This design was run with a modified .lib file in place of the original IHP SG13G2 PDK's. Gate delays, capacitances and power were changed (see the excerpt below), so these are not the results of the original IHP SG13G2. The PDK's .lef, .gds and wire RC files are unchanged.

[src/rtl/life_frame_scheduler.sv]
// Frame sequencer: calc step -> buffer swap -> WS2812 send -> latch gap, paced at FRAME_TICKS per generation.
// Latency: calc_start one cycle after the IDLE/WAIT exit decision; step_n fall to calc_start within 3 cycles.
// Backpressure: holds in CALC/SEND until calc_done/tx_done; LIFE_SCHED_WATCHDOG_EN adds a sticky timeout fault.
module life_frame_scheduler #(
  parameter int FRAME_TICKS   = 6000000,
  parameter int LATCH_TICKS   = 3600,
  parameter int TIMEOUT_TICKS = 1200000
) (
  input  logic        clk,
  input  logic        reset,
  input  logic        run,
  input  logic        step_n,
  output logic        calc_start,
  input  logic        calc_done,
  output logic        buf_sel,
  output logic        tx_start,
  input  logic        tx_done,
  output logic        busy,
  output logic [2:0]  state,
  output logic [15:0] gen_count,
  output logic        fault
);

  typedef enum logic [2:0] {
    IDLE  = 3'd0,
    CALC  = 3'd1,
    SWAP  = 3'd2,
    SEND  = 3'd3,
    LATCH = 3'd4,
    WAIT  = 3'd5
  } state_t;

  localparam int FW = (FRAME_TICKS > 1) ? $clog2(FRAME_TICKS) : 1;
  localparam int LW = (LATCH_TICKS > 1) ? $clog2(LATCH_TICKS) : 1;
  localparam logic [FW-1:0] FRAME_LAST = FW'(FRAME_TICKS - 1);
  localparam logic [LW-1:0] LATCH_LAST = LW'(LATCH_TICKS - 1);

  state_t        state_q, state_d;
  logic          entry_q;
  logic          shown_q;
  logic [FW-1:0] frame_cnt;
  logic [LW-1:0] latch_cnt;
  logic          step_s1, step_s2, step_s3;
  logic          step_edge;
  logic          calc_ok, tx_ok, latch_end, wd_expire;

  // entry_q marks the first cycle of a state; a done pulse coinciding with its start is discarded
  assign step_edge = step_s3 & ~step_s2;
  assign calc_ok   = calc_done & ~entry_q;
  assign tx_ok     = tx_done & ~entry_q;
  assign latch_end = (latch_cnt == LATCH_LAST);

`ifdef LIFE_SCHED_WATCHDOG_EN
  localparam int TW = (TIMEOUT_TICKS > 1) ? $clog2(TIMEOUT_TICKS) : 1;
  localparam logic [TW-1:0] WD_LAST = TW'(TIMEOUT_TICKS - 1);

  logic [TW-1:0] wd_cnt;
  logic          fault_q;

  assign wd_expire = (wd_cnt == WD_LAST) &&
                     ((state_q == CALC && !calc_ok) || (state_q == SEND && !tx_ok));
  assign fault = fault_q;

  always_ff @(posedge clk or posedge reset) begin
    if (reset) begin
      wd_cnt  <= '0;
      fault_q <= 1'b0;
    end else begin
      if (state_q == CALC || state_q == SEND) wd_cnt <= wd_cnt + 1'b1;
      else                                    wd_cnt <= '0;
      fault_q <= fault_q | wd_expire;
    end
  end
`else
  logic unused_timeout;
  assign unused_timeout = ^TIMEOUT_TICKS;
  assign wd_expire      = 1'b0;
  assign fault          = 1'b0;
`endif

  always_comb begin
    state_d = state_q;
    case (state_q)
      IDLE: begin
        if (!fault) begin
          if (!shown_q)              state_d = SEND;
          else if (run || step_edge) state_d = CALC;
        end
      end
      CALC: begin
        if (wd_expire)    state_d = IDLE;
        else if (calc_ok) state_d = SWAP;
      end
      SWAP: state_d = SEND;
      SEND: begin
        if (wd_expire)  state_d = IDLE;
        else if (tx_ok) state_d = LATCH;
      end
      LATCH: begin
        if (latch_end) state_d = run ? WAIT : IDLE;
      end
      WAIT: begin
        if (!run)                         state_d = IDLE;
        else if (frame_cnt >= FRAME_LAST) state_d = CALC;
      end
      default: state_d = IDLE;
    endcase
  end

  always_ff @(posedge clk or posedge reset) begin
    if (reset) begin
      state_q   <= IDLE;
      entry_q   <= 1'b0;
      shown_q   <= 1'b0;
      frame_cnt <= '0;
      latch_cnt <= '0;
      buf_sel   <= 1'b0;
      gen_count <= '0;
      step_s1   <= 1'b1;
      step_s2   <= 1'b1;
      step_s3   <= 1'b1;
    end else begin
      state_q <= state_d;
      entry_q <= (state_d != state_q);
      step_s1 <= step_n;
      step_s2 <= step_s1;
      step_s3 <= step_s2;

      // frame period is measured from the first CALC cycle, saturating so an overrun exits WAIT at once
      if (state_d == CALC && state_q != CALC) frame_cnt <= '0;
      else if (frame_cnt < FRAME_LAST)        frame_cnt <= frame_cnt + 1'b1;

      if (state_q == LATCH && !latch_end) latch_cnt <= latch_cnt + 1'b1;
      else                                latch_cnt <= '0;

      if (state_q == LATCH && latch_end) shown_q <= 1'b1;

      if (state_q == SWAP) begin
        buf_sel   <= ~buf_sel;
        gen_count <= gen_count + 16'd1;
      end
    end
  end

  assign calc_start = (state_q == CALC) && entry_q;
  assign tx_start   = (state_q == SEND) && entry_q;
  assign busy       = (state_q != IDLE);
  assign state      = state_q;

endmodule

[config.mk]
export PLATFORM = ihp-sg13g2
export DESIGN_NAME = life_frame_scheduler
export DESIGN_NICKNAME = d
export VERILOG_FILES = /design/src/rtl/life_frame_scheduler.sv
export SDC_FILE = /design/constraint.sdc
export NUM_CORES = 1
export LEC_CHECK = 0
export BUFFER_PORTS_ARGS = -buffer_cell sg13g2_buf_2
export CAP_MARGIN = 0
export CORE_MARGIN = 30
export CORE_UTILIZATION = 55
export DETAILED_ROUTE_END_ITERATION = 6
export LIB_FILES = /design/modified/sg13g2_stdcell_typ_1p20V_25C.lib
export PLACE_DENSITY = 0.88
export SYNTH_ARGS = -nofsm -noshare
export SYNTH_HDL_FRONTEND = slang
export SYNTH_SLANG_ARGS = --single-unit
[constraint.sdc]
create_clock -name clk -period 3.7 [get_ports clk]
set_clock_uncertainty 0.15 [all_clocks]
set_input_delay 0.74 -clock clk [delete_from_list [all_inputs] [get_ports clk]]
set_output_delay 0.74 -clock clk [all_outputs]
set_load 0.1 [all_outputs]
[ihp-sg13g2_excerpts/config.mk]
# Excerpt of ihp-sg13g2/config.mk
# The design's config.mk overrides what is set with ?=.
export DONT_USE_CELLS += \
sg13g2_lgcp_1 \
sg13g2_sighold \
sg13g2_slgcp_1 \
sg13g2_dfrbp_2
export MIN_ROUTING_LAYER    ?= Metal2
export MAX_ROUTING_LAYER    ?= Metal5
[ihp-sg13g2_excerpts/tech.lef]
# Excerpt of ihp-sg13g2/lef/sg13g2_tech.lef
LAYER Metal2
  TYPE ROUTING ;
  DIRECTION VERTICAL ;
  PITCH 0.48 ;
  WIDTH 0.20 ;
END Metal2
LAYER Metal3
  TYPE ROUTING ;
  DIRECTION HORIZONTAL ;
  PITCH 0.42 ;
  WIDTH 0.20 ;
END Metal3
LAYER Metal4
  TYPE ROUTING ;
  DIRECTION VERTICAL ;
  PITCH 0.48 ;
  WIDTH 0.20 ;
END Metal4
LAYER Metal5
  TYPE ROUTING ;
  DIRECTION HORIZONTAL ;
  PITCH 0.42 ;
  WIDTH 0.20 ;
END Metal5
# Excerpt of ihp-sg13g2/lef/sg13g2_stdcell.lef
SITE CoreSite
  CLASS CORE ;
  SIZE 0.48 BY 3.78 ;
END CoreSite
[ihp-sg13g2_excerpts/setRC.tcl]
# Excerpt of ihp-sg13g2/setRC.tcl
# kohm/um and pF/um, for estimates until the routed wires are extracted.
set_layer_rc -layer Metal2 -resistance 2.53519E-03 -capacitance 1.69121E-04
set_layer_rc -layer Metal3 -resistance 1.54329E-03 -capacitance 1.82832E-04
set_layer_rc -layer Metal4 -resistance 6.31424E-04 -capacitance 1.66454E-04
set_layer_rc -layer Metal5 -resistance 6.84051E-04 -capacitance 8.57431E-05
set_wire_rc -signal -resistance 2.07259E-03 -capacitance 1.73072E-04
set_wire_rc -clock -resistance 2.48603E-03 -capacitance 1.44812E-04
[ihp-sg13g2_excerpts/modified/cells.lib]
/* Modified .lib (not the original IHP SG13G2 values) */
/* An excerpt, not the whole library; the values are the modified ones that the flow read. It holds,
   for a selection of cell families, the type with the most instances after synthesis of run 1. Some
   cells of the worst setup path after layout of run 1 are included. Delay tables are given for some
   arcs of that path, cut to the rows and columns near its slews and loads. Further tables are
   examples, with their first few index points only. Other cells, attributes and tables are omitted.
   */
/* /design/modified/sg13g2_stdcell_typ_1p20V_25C.lib (modified) */
library (sg13g2_stdcell_typ_1p20V_25C) {
  delay_model : table_lookup;
  capacitive_load_unit (1,pf);
  leakage_power_unit : "1pW";
  time_unit : "1ns";
  voltage_unit : "1V";
  nom_voltage : 1.2;
  power_lut_template (POWER_7x7ds1) {
    variable_1 : input_transition_time;
    variable_2 : total_output_net_capacitance;
  }
  lu_table_template (TIMING_DELAY_7x7ds1) {
    variable_1 : input_net_transition;
    variable_2 : total_output_net_capacitance;
  }
  power_lut_template (passive_POWER_7x1ds1) {
    variable_1 : input_transition_time;
  }
  cell (sg13g2_a21oi_1) {
    area : 9.072;
    cell_leakage_power : 66.3967;
    pin (Y) {
      direction : "output";
      function : "!((A1*A2)+B1)";
      max_capacitance : 0.3;
      timing () {
        related_pin : "A1";
        timing_sense : negative_unate;
        timing_type : combinational;
        cell_rise (TIMING_DELAY_7x7ds1) {
          index_1 ("0.0186, 0.0966, 0.174");
          index_2 ("0.001, 0.0234");
          values ( \
            "0.0455029, 0.173342", \
            "0.0704684, 0.204827", \
            "0.0841345, 0.231298" \
          );
        }
      }
    }
    pin (A1) {
      direction : "input";
      capacitance : 0.00313448;
    }
    pin (A2) {
      direction : "input";
      capacitance : 0.00317147;
    }
    pin (B1) {
      direction : "input";
      capacitance : 0.00299342;
    }
  }
  cell (sg13g2_and4_1) {
    area : 14.5152;
    cell_leakage_power : 78.9927;
    pin (X) {
      direction : "output";
      function : "(A*B*C*D)";
      max_capacitance : 0.3;
      timing () {
        related_pin : "A";
        timing_sense : positive_unate;
        timing_type : combinational;
        cell_rise (TIMING_DELAY_7x7ds1) {
          index_1 ("0.0186, 0.0966");
          index_2 ("0.001, 0.0234, 0.039");
          values ( \
            "0.0796481, 0.137655, 0.169553", \
            "0.100702, 0.159189, 0.19103" \
          );
        }
      }
    }
    pin (A) {
      direction : "input";
      capacitance : 0.00222758;
    }
    pin (B) {
      direction : "input";
      capacitance : 0.00234604;
    }
    pin (C) {
      direction : "input";
      capacitance : 0.00234172;
    }
    pin (D) {
      direction : "input";
      capacitance : 0.0023492;
    }
  }
  cell (sg13g2_buf_1) {
    area : 7.2576;
    cell_leakage_power : 75.0156;
    pin (X) {
      direction : "output";
      function : "A";
      max_capacitance : 0.3;
    }
    pin (A) {
      direction : "input";
      capacitance : 0.00301031;
    }
  }
  cell (sg13g2_buf_2) {
    area : 9.072;
    pin (X) {
      direction : "output";
      function : "A";
      max_capacitance : 0.6;
      timing () {
        related_pin : "A";
        timing_sense : positive_unate;
        timing_type : combinational;
        cell_rise (TIMING_DELAY_7x7ds1) {
          index_1 ("0.0186, 0.0966");
          index_2 ("0.078, 0.1296");
          values ( \
            "0.142772, 0.203211", \
            "0.17509, 0.235486" \
          );
        }
      }
    }
    pin (A) {
      direction : "input";
      capacitance : 0.00348362;
    }
  }
  cell (sg13g2_dfrbpq_1) {
    area : 48.9888;
    cell_leakage_power : 398.202;
    pin (Q) {
      direction : "output";
      function : "IQ";
      max_capacitance : 0.3;
      timing () {
        related_pin : "CLK";
        timing_sense : non_unate;
        timing_type : rising_edge;
        cell_rise (TIMING_DELAY_7x7ds1) {
          index_1 ("0.0186, 0.0966");
          index_2 ("0.0234, 0.039");
          values ( \
            "0.15952, 0.190708", \
            "0.186985, 0.218256" \
          );
        }
      }
    }
    pin (CLK) {
      direction : "input";
      capacitance : 0.00276968;
      internal_power () {
        rise_power (passive_POWER_7x1ds1) {
          index_1 ("0.0186, 0.0966");
          values ( \
            "0.0079537, 0.00767556" \
          );
        }
      }
    }
    pin (D) {
      direction : "input";
      capacitance : 0.00141962;
    }
    pin (RESET_B) {
      direction : "input";
      capacitance : 0.00508666;
    }
    ff (IQ,IQN) {
      clear : "RESET_B'";
      clocked_on : "CLK";
      next_state : "D";
    }
  }
  cell (sg13g2_inv_1) {
    area : 5.4432;
    cell_leakage_power : 31.5016;
    pin (Y) {
      direction : "output";
      function : "!(A)";
      max_capacitance : 0.3;
      timing () {
        related_pin : "A";
        timing_sense : negative_unate;
        timing_type : combinational;
        cell_rise (TIMING_DELAY_7x7ds1) {
          index_1 ("0.0186, 0.0966, 0.174");
          index_2 ("0.001, 0.0234, 0.039");
          values ( \
            "0.0183026, 0.0755582, 0.114042", \
            "0.0354517, 0.113367, 0.153384", \
            "0.0440188, 0.143317, 0.188001" \
          );
        }
      }
    }
    pin (A) {
      direction : "input";
      capacitance : 0.00352696;
    }
  }
  cell (sg13g2_nand2_1) {
    area : 7.2576;
    cell_leakage_power : 43.8726;
    pin (Y) {
      direction : "output";
      function : "!(A*B)";
      max_capacitance : 0.3;
      timing () {
        related_pin : "B";
        timing_sense : negative_unate;
        timing_type : combinational;
        cell_fall (TIMING_DELAY_7x7ds1) {
          index_1 ("0.0186, 0.0966, 0.174");
          index_2 ("0.001, 0.0234");
          values ( \
            "0.032256, 0.117921", \
            "0.0549188, 0.151855", \
            "0.0680535, 0.18065" \
          );
        }
      }
    }
    pin (A) {
      direction : "input";
      capacitance : 0.00308795;
    }
    pin (B) {
      direction : "input";
      capacitance : 0.00318659;
    }
  }
  cell (sg13g2_nor2_1) {
    area : 7.2576;
    cell_leakage_power : 39.8033;
    pin (Y) {
      direction : "output";
      function : "!(A+B)";
      max_capacitance : 0.3;
      internal_power () {
        related_pin : "B";
        rise_power (POWER_7x7ds1) {
          index_1 ("0.0186, 0.0966, 0.174");
          index_2 ("0.001, 0.0234");
          values ( \
            "0.00133116, 0.00158014", \
            "0.00128145, 0.00142919", \
            "0.00137328, 0.00141601" \
          );
        }
      }
    }
    pin (A) {
      direction : "input";
      capacitance : 0.00310149;
    }
    pin (B) {
      direction : "input";
      capacitance : 0.00297744;
    }
  }
  cell (sg13g2_nor3_1) {
    area : 9.072;
    pin (Y) {
      direction : "output";
      function : "!(A+B+C)";
      max_capacitance : 0.3;
      timing () {
        related_pin : "C";
        timing_sense : negative_unate;
        timing_type : combinational;
        cell_rise (TIMING_DELAY_7x7ds1) {
          index_1 ("0.0186, 0.0966");
          index_2 ("0.001, 0.0234, 0.039");
          values ( \
            "0.0340814, 0.15866, 0.243361", \
            "0.0495554, 0.176898, 0.261931" \
          );
        }
      }
    }
    pin (A) {
      direction : "input";
      capacitance : 0.0030712;
    }
    pin (B) {
      direction : "input";
      capacitance : 0.00308271;
    }
    pin (C) {
      direction : "input";
      capacitance : 0.00295674;
    }
  }
  cell (sg13g2_o21ai_1) {
    area : 9.072;
    cell_leakage_power : 92.4472;
    pin (Y) {
      direction : "output";
      function : "!((A1+A2)*B1)";
      max_capacitance : 0.3;
      timing () {
        related_pin : "A1";
        timing_sense : negative_unate;
        timing_type : combinational;
        cell_rise (TIMING_DELAY_7x7ds1) {
          index_1 ("0.0186, 0.0966, 0.174");
          index_2 ("0.001, 0.0234, 0.039");
          values ( \
            "0.0461206, 0.154303, 0.228379", \
            "0.0657903, 0.176662, 0.250934", \
            "0.07858, 0.195798, 0.270341" \
          );
        }
      }
    }
    pin (A1) {
      direction : "input";
      capacitance : 0.00380985;
    }
    pin (A2) {
      direction : "input";
      capacitance : 0.00377488;
    }
    pin (B1) {
      direction : "input";
      capacitance : 0.00362688;
    }
  }
  cell (sg13g2_or3_1) {
    area : 12.7008;
    cell_leakage_power : 46.3307;
    pin (X) {
      direction : "output";
      function : "(A+B+C)";
      max_capacitance : 0.3;
      timing () {
        related_pin : "A";
        timing_sense : positive_unate;
        timing_type : combinational;
        cell_rise (TIMING_DELAY_7x7ds1) {
          index_1 ("0.0186, 0.0966, 0.174");
          index_2 ("0.001, 0.0234, 0.039");
          values ( \
            "0.045835, 0.0938599, 0.124894", \
            "0.0748638, 0.123169, 0.154174", \
            "0.0945997, 0.14368, 0.174659" \
          );
        }
      }
    }
    pin (A) {
      direction : "input";
      capacitance : 0.00246452;
    }
    pin (B) {
      direction : "input";
      capacitance : 0.00240125;
    }
    pin (C) {
      direction : "input";
      capacitance : 0.00228293;
    }
  }
  cell (sg13g2_tielo) {
    area : 7.2576;
    cell_leakage_power : 31.2379;
    pin (L_LO) {
      direction : "output";
      function : "0";
    }
  }
  cell (sg13g2_xor2_1) {
    area : 14.5152;
    cell_leakage_power : 92.4085;
    pin (X) {
      direction : "output";
      function : "(A^B)";
      max_capacitance : 0.3;
      timing () {
        related_pin : "A";
        timing_sense : non_unate;
        timing_type : combinational;
        cell_rise (TIMING_DELAY_7x7ds1) {
          index_1 ("0.0186, 0.0966");
          index_2 ("0.001, 0.0234, 0.039");
          values ( \
            "0.062837, 0.204014, 0.300705", \
            "0.0934534, 0.239431, 0.336437" \
          );
        }
      }
      internal_power () {
        related_pin : "B";
        rise_power (POWER_7x7ds1) {
          index_1 ("0.0186, 0.0966");
          index_2 ("0.001, 0.0234, 0.039");
          values ( \
            "0.00615989, 0.00579693, 0.00560928", \
            "0.0055558, 0.00550767, 0.00538643" \
          );
        }
      }
    }
    pin (A) {
      direction : "input";
      capacitance : 0.00505584;
    }
    pin (B) {
      direction : "input";
      capacitance : 0.00451934;
    }
  }
}
The following results are with the modified .lib, not the original.
# ---- Cells and area after synthesis of run 1, for the excerpt's cell types
# lib_cell count area_um2
set synth_cells_by_type {}
lappend synth_cells_by_type {dfrbpq_1 60 2939.3}
lappend synth_cells_by_type {nor2_1 38 275.8}
lappend synth_cells_by_type {nand2_1 25 181.4}
lappend synth_cells_by_type {xor2_1 20 290.3}
lappend synth_cells_by_type {a21oi_1 19 172.4}
lappend synth_cells_by_type {o21ai_1 14 127.0}
lappend synth_cells_by_type {inv_1 11 59.9}
lappend synth_cells_by_type {or3_1 9 114.3}
lappend synth_cells_by_type {and4_1 6 87.1}
lappend synth_cells_by_type {nor3_1 6 54.4}
lappend synth_cells_by_type {buf_1 5 36.3}
lappend synth_cells_by_type {buf_2 3 27.2}
lappend synth_cells_by_type {tielo 1 7.3}
lappend synth_cells_by_type {{other types (18)} 89 999.6}
lappend synth_cells_by_type {{all cells} 306 5372.3}

# ---- Cell delays on the worst setup path of the routed design of run 1
# With extracted wires. A load is pins plus wire; the timer also models wire resistance, so a delay can differ from the table's value at that load.
dict set report layout_launch {
  path_kind {reg-to-output}
  launch_clock_arrival_ns 0.3008
}
# lib_cell arc edges input_wire_delay_ns input_transition_ns load_cap_pF cell_delay_ns
set layout_arcs {}
lappend layout_arcs {dfrbpq_1 {CLK -> Q} {rise -> rise} 0.0000 0.0273 0.0331 0.1818}
lappend layout_arcs {nand2_1 {B -> Y} {rise -> fall} 0.0004 0.1006 0.0104 0.0965}
lappend layout_arcs {nor3_1 {C -> Y} {fall -> rise} 0.0002 0.0696 0.0048 0.0654}
lappend layout_arcs {buf_2 {A -> X} {rise -> rise} 0.0000 0.0636 0.1070 0.1936}
dict set report layout_capture {
  arrival_ns 0.8413
  required_ns 2.8100
  slack_ns 1.9687
}

The following results are with the modified .lib, not the original.
==> results of run 1 <==
report_power, final:
part / total [W] / switching [W] / internal, W
logic: 0.000506 / 0.000371 / 0.000135
registers: 0.000863 / 0.0000896 / 0.000773
clock network: 0.000532 / 0.000198 / 0.000334
registers in the layout, indices dropped and copies added (netlist names):
| register | flops |
|---|---|
| shown_q | 1 |
| latch_cnt | 12 |
| step_s1 | 1 |
| step_s3 | 1 |
| frame_cnt | 23 |
| gen_count | 16 |
| state | 3 |
| buf_sel | 1 |
| step_s2 | 1 |
| entry_q | 1 |
timing repair:
item,CTS,global route
hold endpoints to repair,1,0
hold buffers,1,0
setup buffers,0,0
resized for setup,0,0
routing by layer:
metal	GRT usage	up-vias	routed length (µm)
Metal5	0	-	0
Metal4	0.000702	0	307
Metal3	0.0735	69	3470
Metal2	0.133	1062	5160
Metal1	-	1200	-
worst max-delay path: stages (launching register included):
cell	delay [ns]
dfrbpq_1	0.18
nand2_1	0.10
nor3_1	0.07
buf_2	0.19
cells by family after synthesis:
family                 synth area share
AND/OR/NAND/NOR                   0.250
flip-flops                        0.547
AO/OA/AOI/OAI                    0.0719
XOR/XNOR                         0.0973
buffers and inverters            0.0328
other                           0.00135
final cells by class:
type | instances | area, µm²
multi-input cells | 223 | 2250
flip-flops and latches | 60 | 2940
clock buffers | 21 | 421
inverters | 11 | 59.9
tie cells | 1 | 7.26
fillers | 473 | 3590
repair buffers | 48 | 408
placed cells by master (no fill, tap or decap), types with 2 or more instances in the layout:
cell      Yosys  layout
dfrbpq_1     60      60
nor2_1       38      38
buf_2         3      28
nand2_1      25      25
buf_1         5      23
xor2_1       20      20
a21oi_1      19      19
xnor2_1      16      16
nand3_1      16      16
buf_8         1      16
o21ai_1      14      14
inv_1        11      11
nand2b_1     10      10
or3_1         9       9
nand4_1       8       8
nor2b_1       7       7
nor4_1        7       7
and2_1        6       6
nor3_1        6       6
and4_1        6       6
and3_1        4       4
a22oi_1       3       3
nand3b_1      2       2
a21o_1        2       2
per-stage QoR:
stage / util / instance area, µm²
3_5_place_dp: 0.584 / 5650
6_report: 0.629 / 6090
2_1_floorplan: - / 5370
4_1_cts: 0.629 / 6090
3_3_place_gp: 0.584 / 5650
5_1_grt: 0.629 / 6090
path summary, 6_finish.rpt:
path	depth (start not counted)	to	slack [ns]	startpoint
min	0	step_s3	0.002	step_s2
max reg2reg	9	frame_cnt[13]	2.20	frame_cnt[21]
min in group asynchronous	2	frame_cnt[4]	0.55	reset
min reg2reg	0	step_s3	0.002	step_s2
max	3	calc_start	1.97	state[0]
max in group asynchronous	4	latch_cnt[9]	2.40	reset
==> results.py, run 1 <==
metrics = {
    "status": {
        "outcome": "complete, but fails checks",
        "violations": "max-fanout violations",
    },
    "global_route": {
        "grt_first_pass_wirelength_um": 14900,
        "grt_max_degree": 17,
        "grt_overflow_total": 0,
        "grt_pass1_vias": 2364,
        "grt_use_total": 0.0501,
        "antenna_found_initial": 0,
    },
    "routing": {
        "final_antenna_net_count": 0,
        "drc_errors": 0,
        "wl_per_cell_um": 24.5,
        "drt-total-wl_um": 8940,
        "vias": 2331,
        "drt_pass1_iterations": 4,
        "drt_iter0_markers": 149,
        "viasPerCell": 6.40,
    },
    "clock_network": {
        "clk_pin_slew_ns": 0.03,
        "max-clock-path-buffers": 2,
        "cts_tree": "built",
        "htree_num_levels": 4,
        "cts.sink_count": 60,
        "cts_buffers": 17,
        "clkLatencyLatePin_ns": 0.30,
        "root_buffer": "buf_4",
    },
    "die": {
        "core_um2": 9670,
        "dieWidth_um": 159,
        "die_y_um": 159,
        "start_util": 0.556,
        "well_tap_count": 0,
        "dieArea_um2": 25200,
        "rows": 26,
        "ioPinCount": 30,
    },
    "sta": {
        "layout_min_cycle_time_ns": 1.73,
        "drv_fanout": 1,
        "worst_pin_slew_ns": 0.263,
        "setup_viol": 0,
        "fin_ws_ns": 1.97,
        "holdWs_ns": 0.00172,
        "final-hold-violation-count": 0,
        "max_slew_margin": 0.895,
        "slew_viol_final": 0,
        "rsz0062_at_grt": "no",
        "setup_tns_ns": 0,
        "max_freq_mhz": 578,
        "post-route-period-util": 0.468,
    },
    "worst_setup_path": {
        "end_kind": "output pin",
        "startpoint_type": "flop",
        "worst-setup-path-type": "flop to output pin",
        "required_ns": 2.81,
        "cp_max_fo": 7,
        "cp.arrival_ns": 0.84,
    },
    "placement": {
        "dp_slack_ns": 2.06,
        "hpwl_um": 6710,
        "numPortBuffers": 28,
        "place.gp.congestion": 0.511,
        "post-place-cells": 342,
    },
    "pwr": {
        "irDropWorstVdd_v": 0.00293,
        "p_per_area_nw_per_um2": 312,
        "p_total_w": 0.00190,
        "p_leak_nw": 151,
    },
    "synthesis": {
        "ys_top_cells_by_area": "dfrbpq_1 55%, xor2_1 5.4%, nor2_1 5.1%",
        "synth_top_area_frac": 0.547,
        "ys_top_cells_by_count": "60 x dfrbpq_1, 38 x nor2_1, 25 x nand2_1",
        "synth_top_area_cell": "dfrbpq_1",
        "synth_flop_cell": "dfrbpq_1",
        "syn_area_um2": 5370,
        "synth_cell_types": 31,
        "yosys_register_bits": 60,
        "yosys_warnings": 1,
        "syn-mean-instance-area_um2": 17.6,
        "ys_seq_area_frac": 0.547,
        "yosysMostFrequentCell": "dfrbpq_1",
        "syn-num-nets": 312,
        "synthCells": 306,
    },
    "hold_path": {
        "min_path_type": "flop to flop",
    },
    "finish": {
        "finalNetCount": 368,
        "drive_gt1_frac": 0.129,
        "antenna_cells": 0,
        "fin_cells": 364,
        "area_growth_syn_to_layout_pct": 13.3,
    },
    "flow_run": {
        "drv_cap": 0,
    },
}
(Power assumes the default switching activity.)
==> inputs of run 2 (changes only) <==
==> constraint.sdc (replaced) <==
create_clock -name clk -period 1.7 [get_ports clk]
set_clock_uncertainty 0.15 [all_clocks]
set_input_delay 0.34 -clock clk [delete_from_list [all_inputs] [get_ports clk]]
set_output_delay 0.34 -clock clk [all_outputs]
set_load 0.1 [all_outputs]
The following results are with the modified .lib, not the original.
==> results.py, run 2 (same netlist as run 1, synthesis figures left out) <==
metrics = {
    "die": {
        "well_tap_count": 0,
        "die_y_um": 159,
        "core_um2": 9670,
        "dieArea_um2": 25200,
        "rows": 26,
        "ioPinCount": 30,
        "start_util": 0.556,
        "dieWidth_um": 159,
    },
    "hold_path": {
        "min_path_type": "flop to flop",
        "hp-start": "latch_cnt[0]",
        "hold_end": "latch_cnt[0]",
        "holdPathStages": 1,
    },
    "global_route": {
        "antenna_found_initial": 0,
        "metal4_usage": 0,
        "grt_use_total": 0.0474,
        "grt_first_pass_wirelength_um": 13700,
        "grt-busiest-layer": "Metal2",
        "grt_pass1_vias": 2235,
        "grt_max_degree": 17,
        "use_metal3": 0.0686,
        "grt_overflow_total": 0,
        "grt.metal2_usage": 0.128,
    },
    "sta": {
        "worst_pin_slew_ns": 0.257,
        "max_freq_mhz": 677,
        "post-route-period-util": 0.869,
        "slew_viol_final": 0,
        "drv_fanout": 1,
        "fin_ws_ns": 0.223,
        "rsz0062_at_grt": "no",
        "max_slew_margin": 0.898,
        "setup_tns_ns": 0,
        "setup_viol": 0,
        "layout_min_cycle_time_ns": 1.48,
        "final-hold-violation-count": 0,
    },
    "finish": {
        "finalNetCount": 374,
        "largest_reg_flops": 23,
        "largest_register": "frame_cnt",
        "ff_latch_area_um2": 2940,
        "n_fill_cell": 471,
        "fin_cells": 370,
        "multi_input_area_um2": 2250,
        "area_growth_syn_to_layout_pct": 14.4,
        "drive_gt1_frac": 0.127,
        "final_cell_mix": "60 x dfrbpq_1, 38 x nor2_1, 28 x buf_2",
        "final_area_um2": 6150,
        "final_common_cell": "dfrbpq_1",
        "antenna_cells": 0,
        "reg_top3": "frame_cnt x23, gen_count x16, latch_cnt x12",
    },
    "worst_setup_path": {
        "cp.arrival_ns": 0.99,
        "end_kind": "output pin",
        "cp_max_fo": 8,
        "worstReg2RegEnd": "frame_cnt[13]",
        "reg2reg_depth": 7,
        "worstReg2RegStart": "frame_cnt[2]",
        "required_ns": 1.21,
        "worst-setup-path-type": "flop to output pin",
        "r2r_slack_ns": 0.33,
        "startpoint_type": "flop",
    },
    "status": {
        "violations": "max-fanout violations",
        "outcome": "complete, but fails checks",
    },
    "clock_network": {
        "root_buffer": "buf_4",
        "htree_num_levels": 4,
        "clkLatencyLatePin_ns": 0.31,
        "cts_tree": "built",
        "cts_setup_buffers": 0,
        "clk_pin_slew_ns": 0.03,
        "cts_buffers": 17,
        "max-clock-path-buffers": 2,
        "cts.sink_count": 60,
    },
    "pwr": {
        "p_per_area_nw_per_um2": 672,
        "irDropWorstVdd_v": 0.00485,
        "p_leak_nw": 149,
    },
    "placement": {
        "post-place-cells": 346,
        "dp_slack_ns": 0.355,
        "placed_cell_area_um2": 5680,
        "numPortBuffers": 28,
        "hpwl_um": 6480,
        "place.gp.congestion": 0.514,
    },
    "routing": {
        "viasPerCell": 6.25,
        "vias": 2312,
        "final_antenna_net_count": 0,
        "drt_pass1_iterations": 4,
        "drt_iter0_markers": 112,
        "wl_per_cell_um": 23.2,
        "drc_errors": 0,
        "drt-total-wl_um": 8590,
    },
    "flow_run": {
        "drv_cap": 0,
    },
}
[run 2: cell types whose count changed in the layout (fill, tap and decap cells not counted), sizes merged]
cell	change
buf	+4
dlygate4sd3	+2
[run 2: worst max-delay path, cell delays in order (launching register included)]
cell and delay (ns):
dfrbpq_1 0.13, buf_1 0.13, buf_1 0.15, nand2b_1 0.09, buf_2 0.18
[run 2: metal layers]
| layer | wire length, µm | vias to the layer above |
|---|---|---|
| Metal5 | 0 | - |
| Metal4 | 257 | 0 |
| Metal3 | 3390 | 58 |
| Metal2 | 4940 | 1036 |
| Metal1 | - | 1218 |
[run 2: area by class of cell]
type,instances,share of cell area
inverters,11,0.00974
flip-flops and latches,60,0.478
repair buffers,54,0.0764
tie cells,1,0.00118
clock buffers,21,0.0685
multi-input cells,223,0.366
[run 2: how the worst max path moves through the flow]
stage	from	to	cells past startpoint
5_1_grt	state[2]	busy	4
4_1_cts	state[2]	busy	4
6_report	state[2]	busy	4
3_5_place_dp	frame_cnt[2]	frame_cnt[13]	7
3_3_place_gp	frame_cnt[2]	frame_cnt[14]	7
2_1_floorplan	state[0]	calc_start	3
[run 2: stage by stage]
| stage | total power (W) | hold slack, ns | utilization |
|---|---|---|---|
| floorplan | 0.00271 | -0.0188 | - |
| global placement | 0.00295 | -0.0179 | 0.587 |
| detailed placement | 0.00299 | -0.0170 | 0.587 |
| CTS | 0.00416 | 0.0677 | 0.636 |
| global route | 0.00431 | 0.0746 | 0.636 |
| finish | 0.00413 | 0.0661 | 0.636 |
[run 2: report_power, final]
part / internal (W) / switching [W]
logic: 0.000300 / 0.000814
clock network: 0.000727 / 0.000416
registers: 0.00168 / 0.000191
[run 2: repair_timing]
item	4_1_cts	5_1_grt
setup endpoints to repair	0	0
hold endpoints to repair	3	0
hold buffers	3	0
gates resized for setup	0	0
==> inputs of run 3 (changes only) <==
--- a/config.mk
+++ b/config.mk
@@ -9,6 +9,7 @@
 export CAP_MARGIN = 0
 export CORE_MARGIN = 30
 export CORE_UTILIZATION = 55
+export CTS_BUF_LIST = sg13g2_buf_16
 export DETAILED_ROUTE_END_ITERATION = 6
 export LIB_FILES = /design/modified/sg13g2_stdcell_typ_1p20V_25C.lib
 export PLACE_DENSITY = 0.88
The following results are with the modified .lib, not the original.
==> results.py, run 3 (same netlist as run 1, synthesis figures left out) <==
metrics = {
    "worst_setup_path": {
        "cp.arrival_ns": 1.37,
        "worst-setup-path-type": "flop to flop",
        "cp_max_fo": 8,
        "end_kind": "flop",
        "required_ns": 1.65,
        "startpoint_type": "flop",
    },
    "sta": {
        "setup_tns_ns": 0,
        "setup_viol": 0,
        "worst_pin_slew_ns": 0.257,
        "max_freq_mhz": 708,
        "layout_min_cycle_time_ns": 1.41,
        "final-hold-violation-count": 1,
        "slew_viol_final": 0,
        "rsz0062_at_grt": "no",
        "drv_fanout": 1,
        "max_slew_margin": 0.898,
        "holdWs_ns": -0.00188,
        "post-route-period-util": 0.830,
    },
    "clock_network": {
        "clkLatencyLatePin_ns": 0.20,
        "cts_buffers": 17,
        "cts_setup_buffers": 0,
        "cts.sink_count": 60,
        "htree_num_levels": 4,
        "clk_pin_slew_ns": 0.02,
        "max-clock-path-buffers": 2,
        "root_buffer": "buf_16",
        "cts_tree": "built",
    },
    "finish": {
        "drive_gt1_frac": 0.128,
        "n_fill_cell": 427,
        "reg_top3": "frame_cnt x23, gen_count x16, latch_cnt x12",
        "area_growth_syn_to_layout_pct": 20.7,
        "largest_reg_flops": 23,
        "final_cell_mix": "60 x dfrbpq_1, 38 x nor2_1, 28 x buf_2",
        "largest_register": "frame_cnt",
        "antenna_cells": 0,
        "finalNetCount": 372,
        "final_common_cell": "dfrbpq_1",
    },
    "pwr": {
        "p_per_area_nw_per_um2": 772,
        "p_leak_nw": 147,
        "p_total_w": 0.00501,
        "irDropWorstVdd_v": 0.0101,
    },
    "status": {
        "violations": "negative hold slack, max-fanout violations",
        "outcome": "complete, but fails checks",
    },
    "die": {
        "ioPinCount": 30,
        "well_tap_count": 0,
        "start_util": 0.556,
        "dieArea_um2": 25200,
        "rows": 26,
        "core_um2": 9670,
        "dieWidth_um": 159,
        "die_y_um": 159,
    },
    "routing": {
        "wl_per_cell_um": 24.5,
        "viasPerCell": 6.36,
        "drt-total-wl_um": 9030,
        "final_antenna_net_count": 0,
        "drc_errors": 0,
        "drt_pass1_iterations": 4,
        "drt_iter0_markers": 168,
        "vias": 2341,
    },
    "flow_run": {
        "drv_cap": 0,
    },
    "global_route": {
        "antenna_found_initial": 0,
        "grt_pass1_vias": 2244,
        "grt_max_degree": 17,
        "grt_use_total": 0.0494,
        "grt_first_pass_wirelength_um": 14400,
        "grt_overflow_total": 0,
    },
    "placement": {
        "place.gp.congestion": 0.514,
        "hpwl_um": 6480,
        "numPortBuffers": 28,
    },
    "hold_path": {
        "min_path_type": "flop to flop",
    },
}
run 3: cell types whose count changed in the layout (fill, tap and decap cells not counted), sizes merged:
cell / delta
inv: +4
buf: -4
dlygate4sd3: -2
run 3: cell type report:
cell class / instances / area [µm²] / area share
clock buffers: 17 / 771 / 0.119
clock inverters: 4 / 21.8 / 0.00336
inverters: 11 / 59.9 / 0.00923
multi-input cells: 223 / 2250 / 0.347
flip-flops and latches: 60 / 2940 / 0.453
tie cells: 1 / 7.26 / 0.00112
repair buffers: 52 / 437 / 0.0674
run 3: per-stage QoR:
stage / cells / worst slack (ns) / utilization / area (µm²)
2_1_floorplan: 306 / 0.0329 / - / 5370
3_5_place_dp: 346 / 0.355 / 0.587 / 5680
6_report: 368 / 0.288 / 0.671 / 6490
3_3_place_gp: 346 / 0.405 / 0.587 / 5680
4_1_cts: 368 / 0.310 / 0.671 / 6490
5_1_grt: 368 / 0.203 / 0.671 / 6490
run 3: per-layer routing:
layer,vias to the layer above,global-route usage,wire length [µm]
Metal1,1216,-,-
Metal2,1051,0.137,5260
Metal3,72,0.0678,3420
Metal4,2,0.000878,350
Metal5,-,0,1
run 3: final timing paths:
kind | startpoint | end | slack [ns] | cells past startpoint
max in group asynchronous | reset | shown_q | 0.73 | 4
min | step_s2 | step_s3 | -0.002 | 0
max | frame_cnt[2] | frame_cnt[13] | 0.29 | 7
min in group asynchronous | reset | gen_count[14] | 0.25 | 2
max reg2reg | frame_cnt[2] | frame_cnt[13] | 0.29 | 7
min reg2reg | step_s2 | step_s3 | -0.002 | 0
run 3: what timing repair did:
action,in CTS,in global routing
hold buffers,1,0
gates resized for setup,0,0
endpoints found under the hold margin,1,0
setup endpoints to repair,0,0
run 3: where the power goes:
part / total (W) / internal [W] / switching [W]
Sequential: 0.00188 / 0.00169 / 0.000195
Combinational: 0.00112 / 0.000298 / 0.000825
Clock: 0.00200 / 0.00143 / 0.000575
Total: 0.00501 / 0.00341 / 0.00160
run 3: critical path, stage by stage (launching register included):
cell and delay, ns:
dfrbpq_1 0.14, and4_1 0.13, and4_1 0.15, nand4_1 0.23, nand3_1 0.20, buf_1 0.17, or3_1 0.09, a21oi_1 0.06
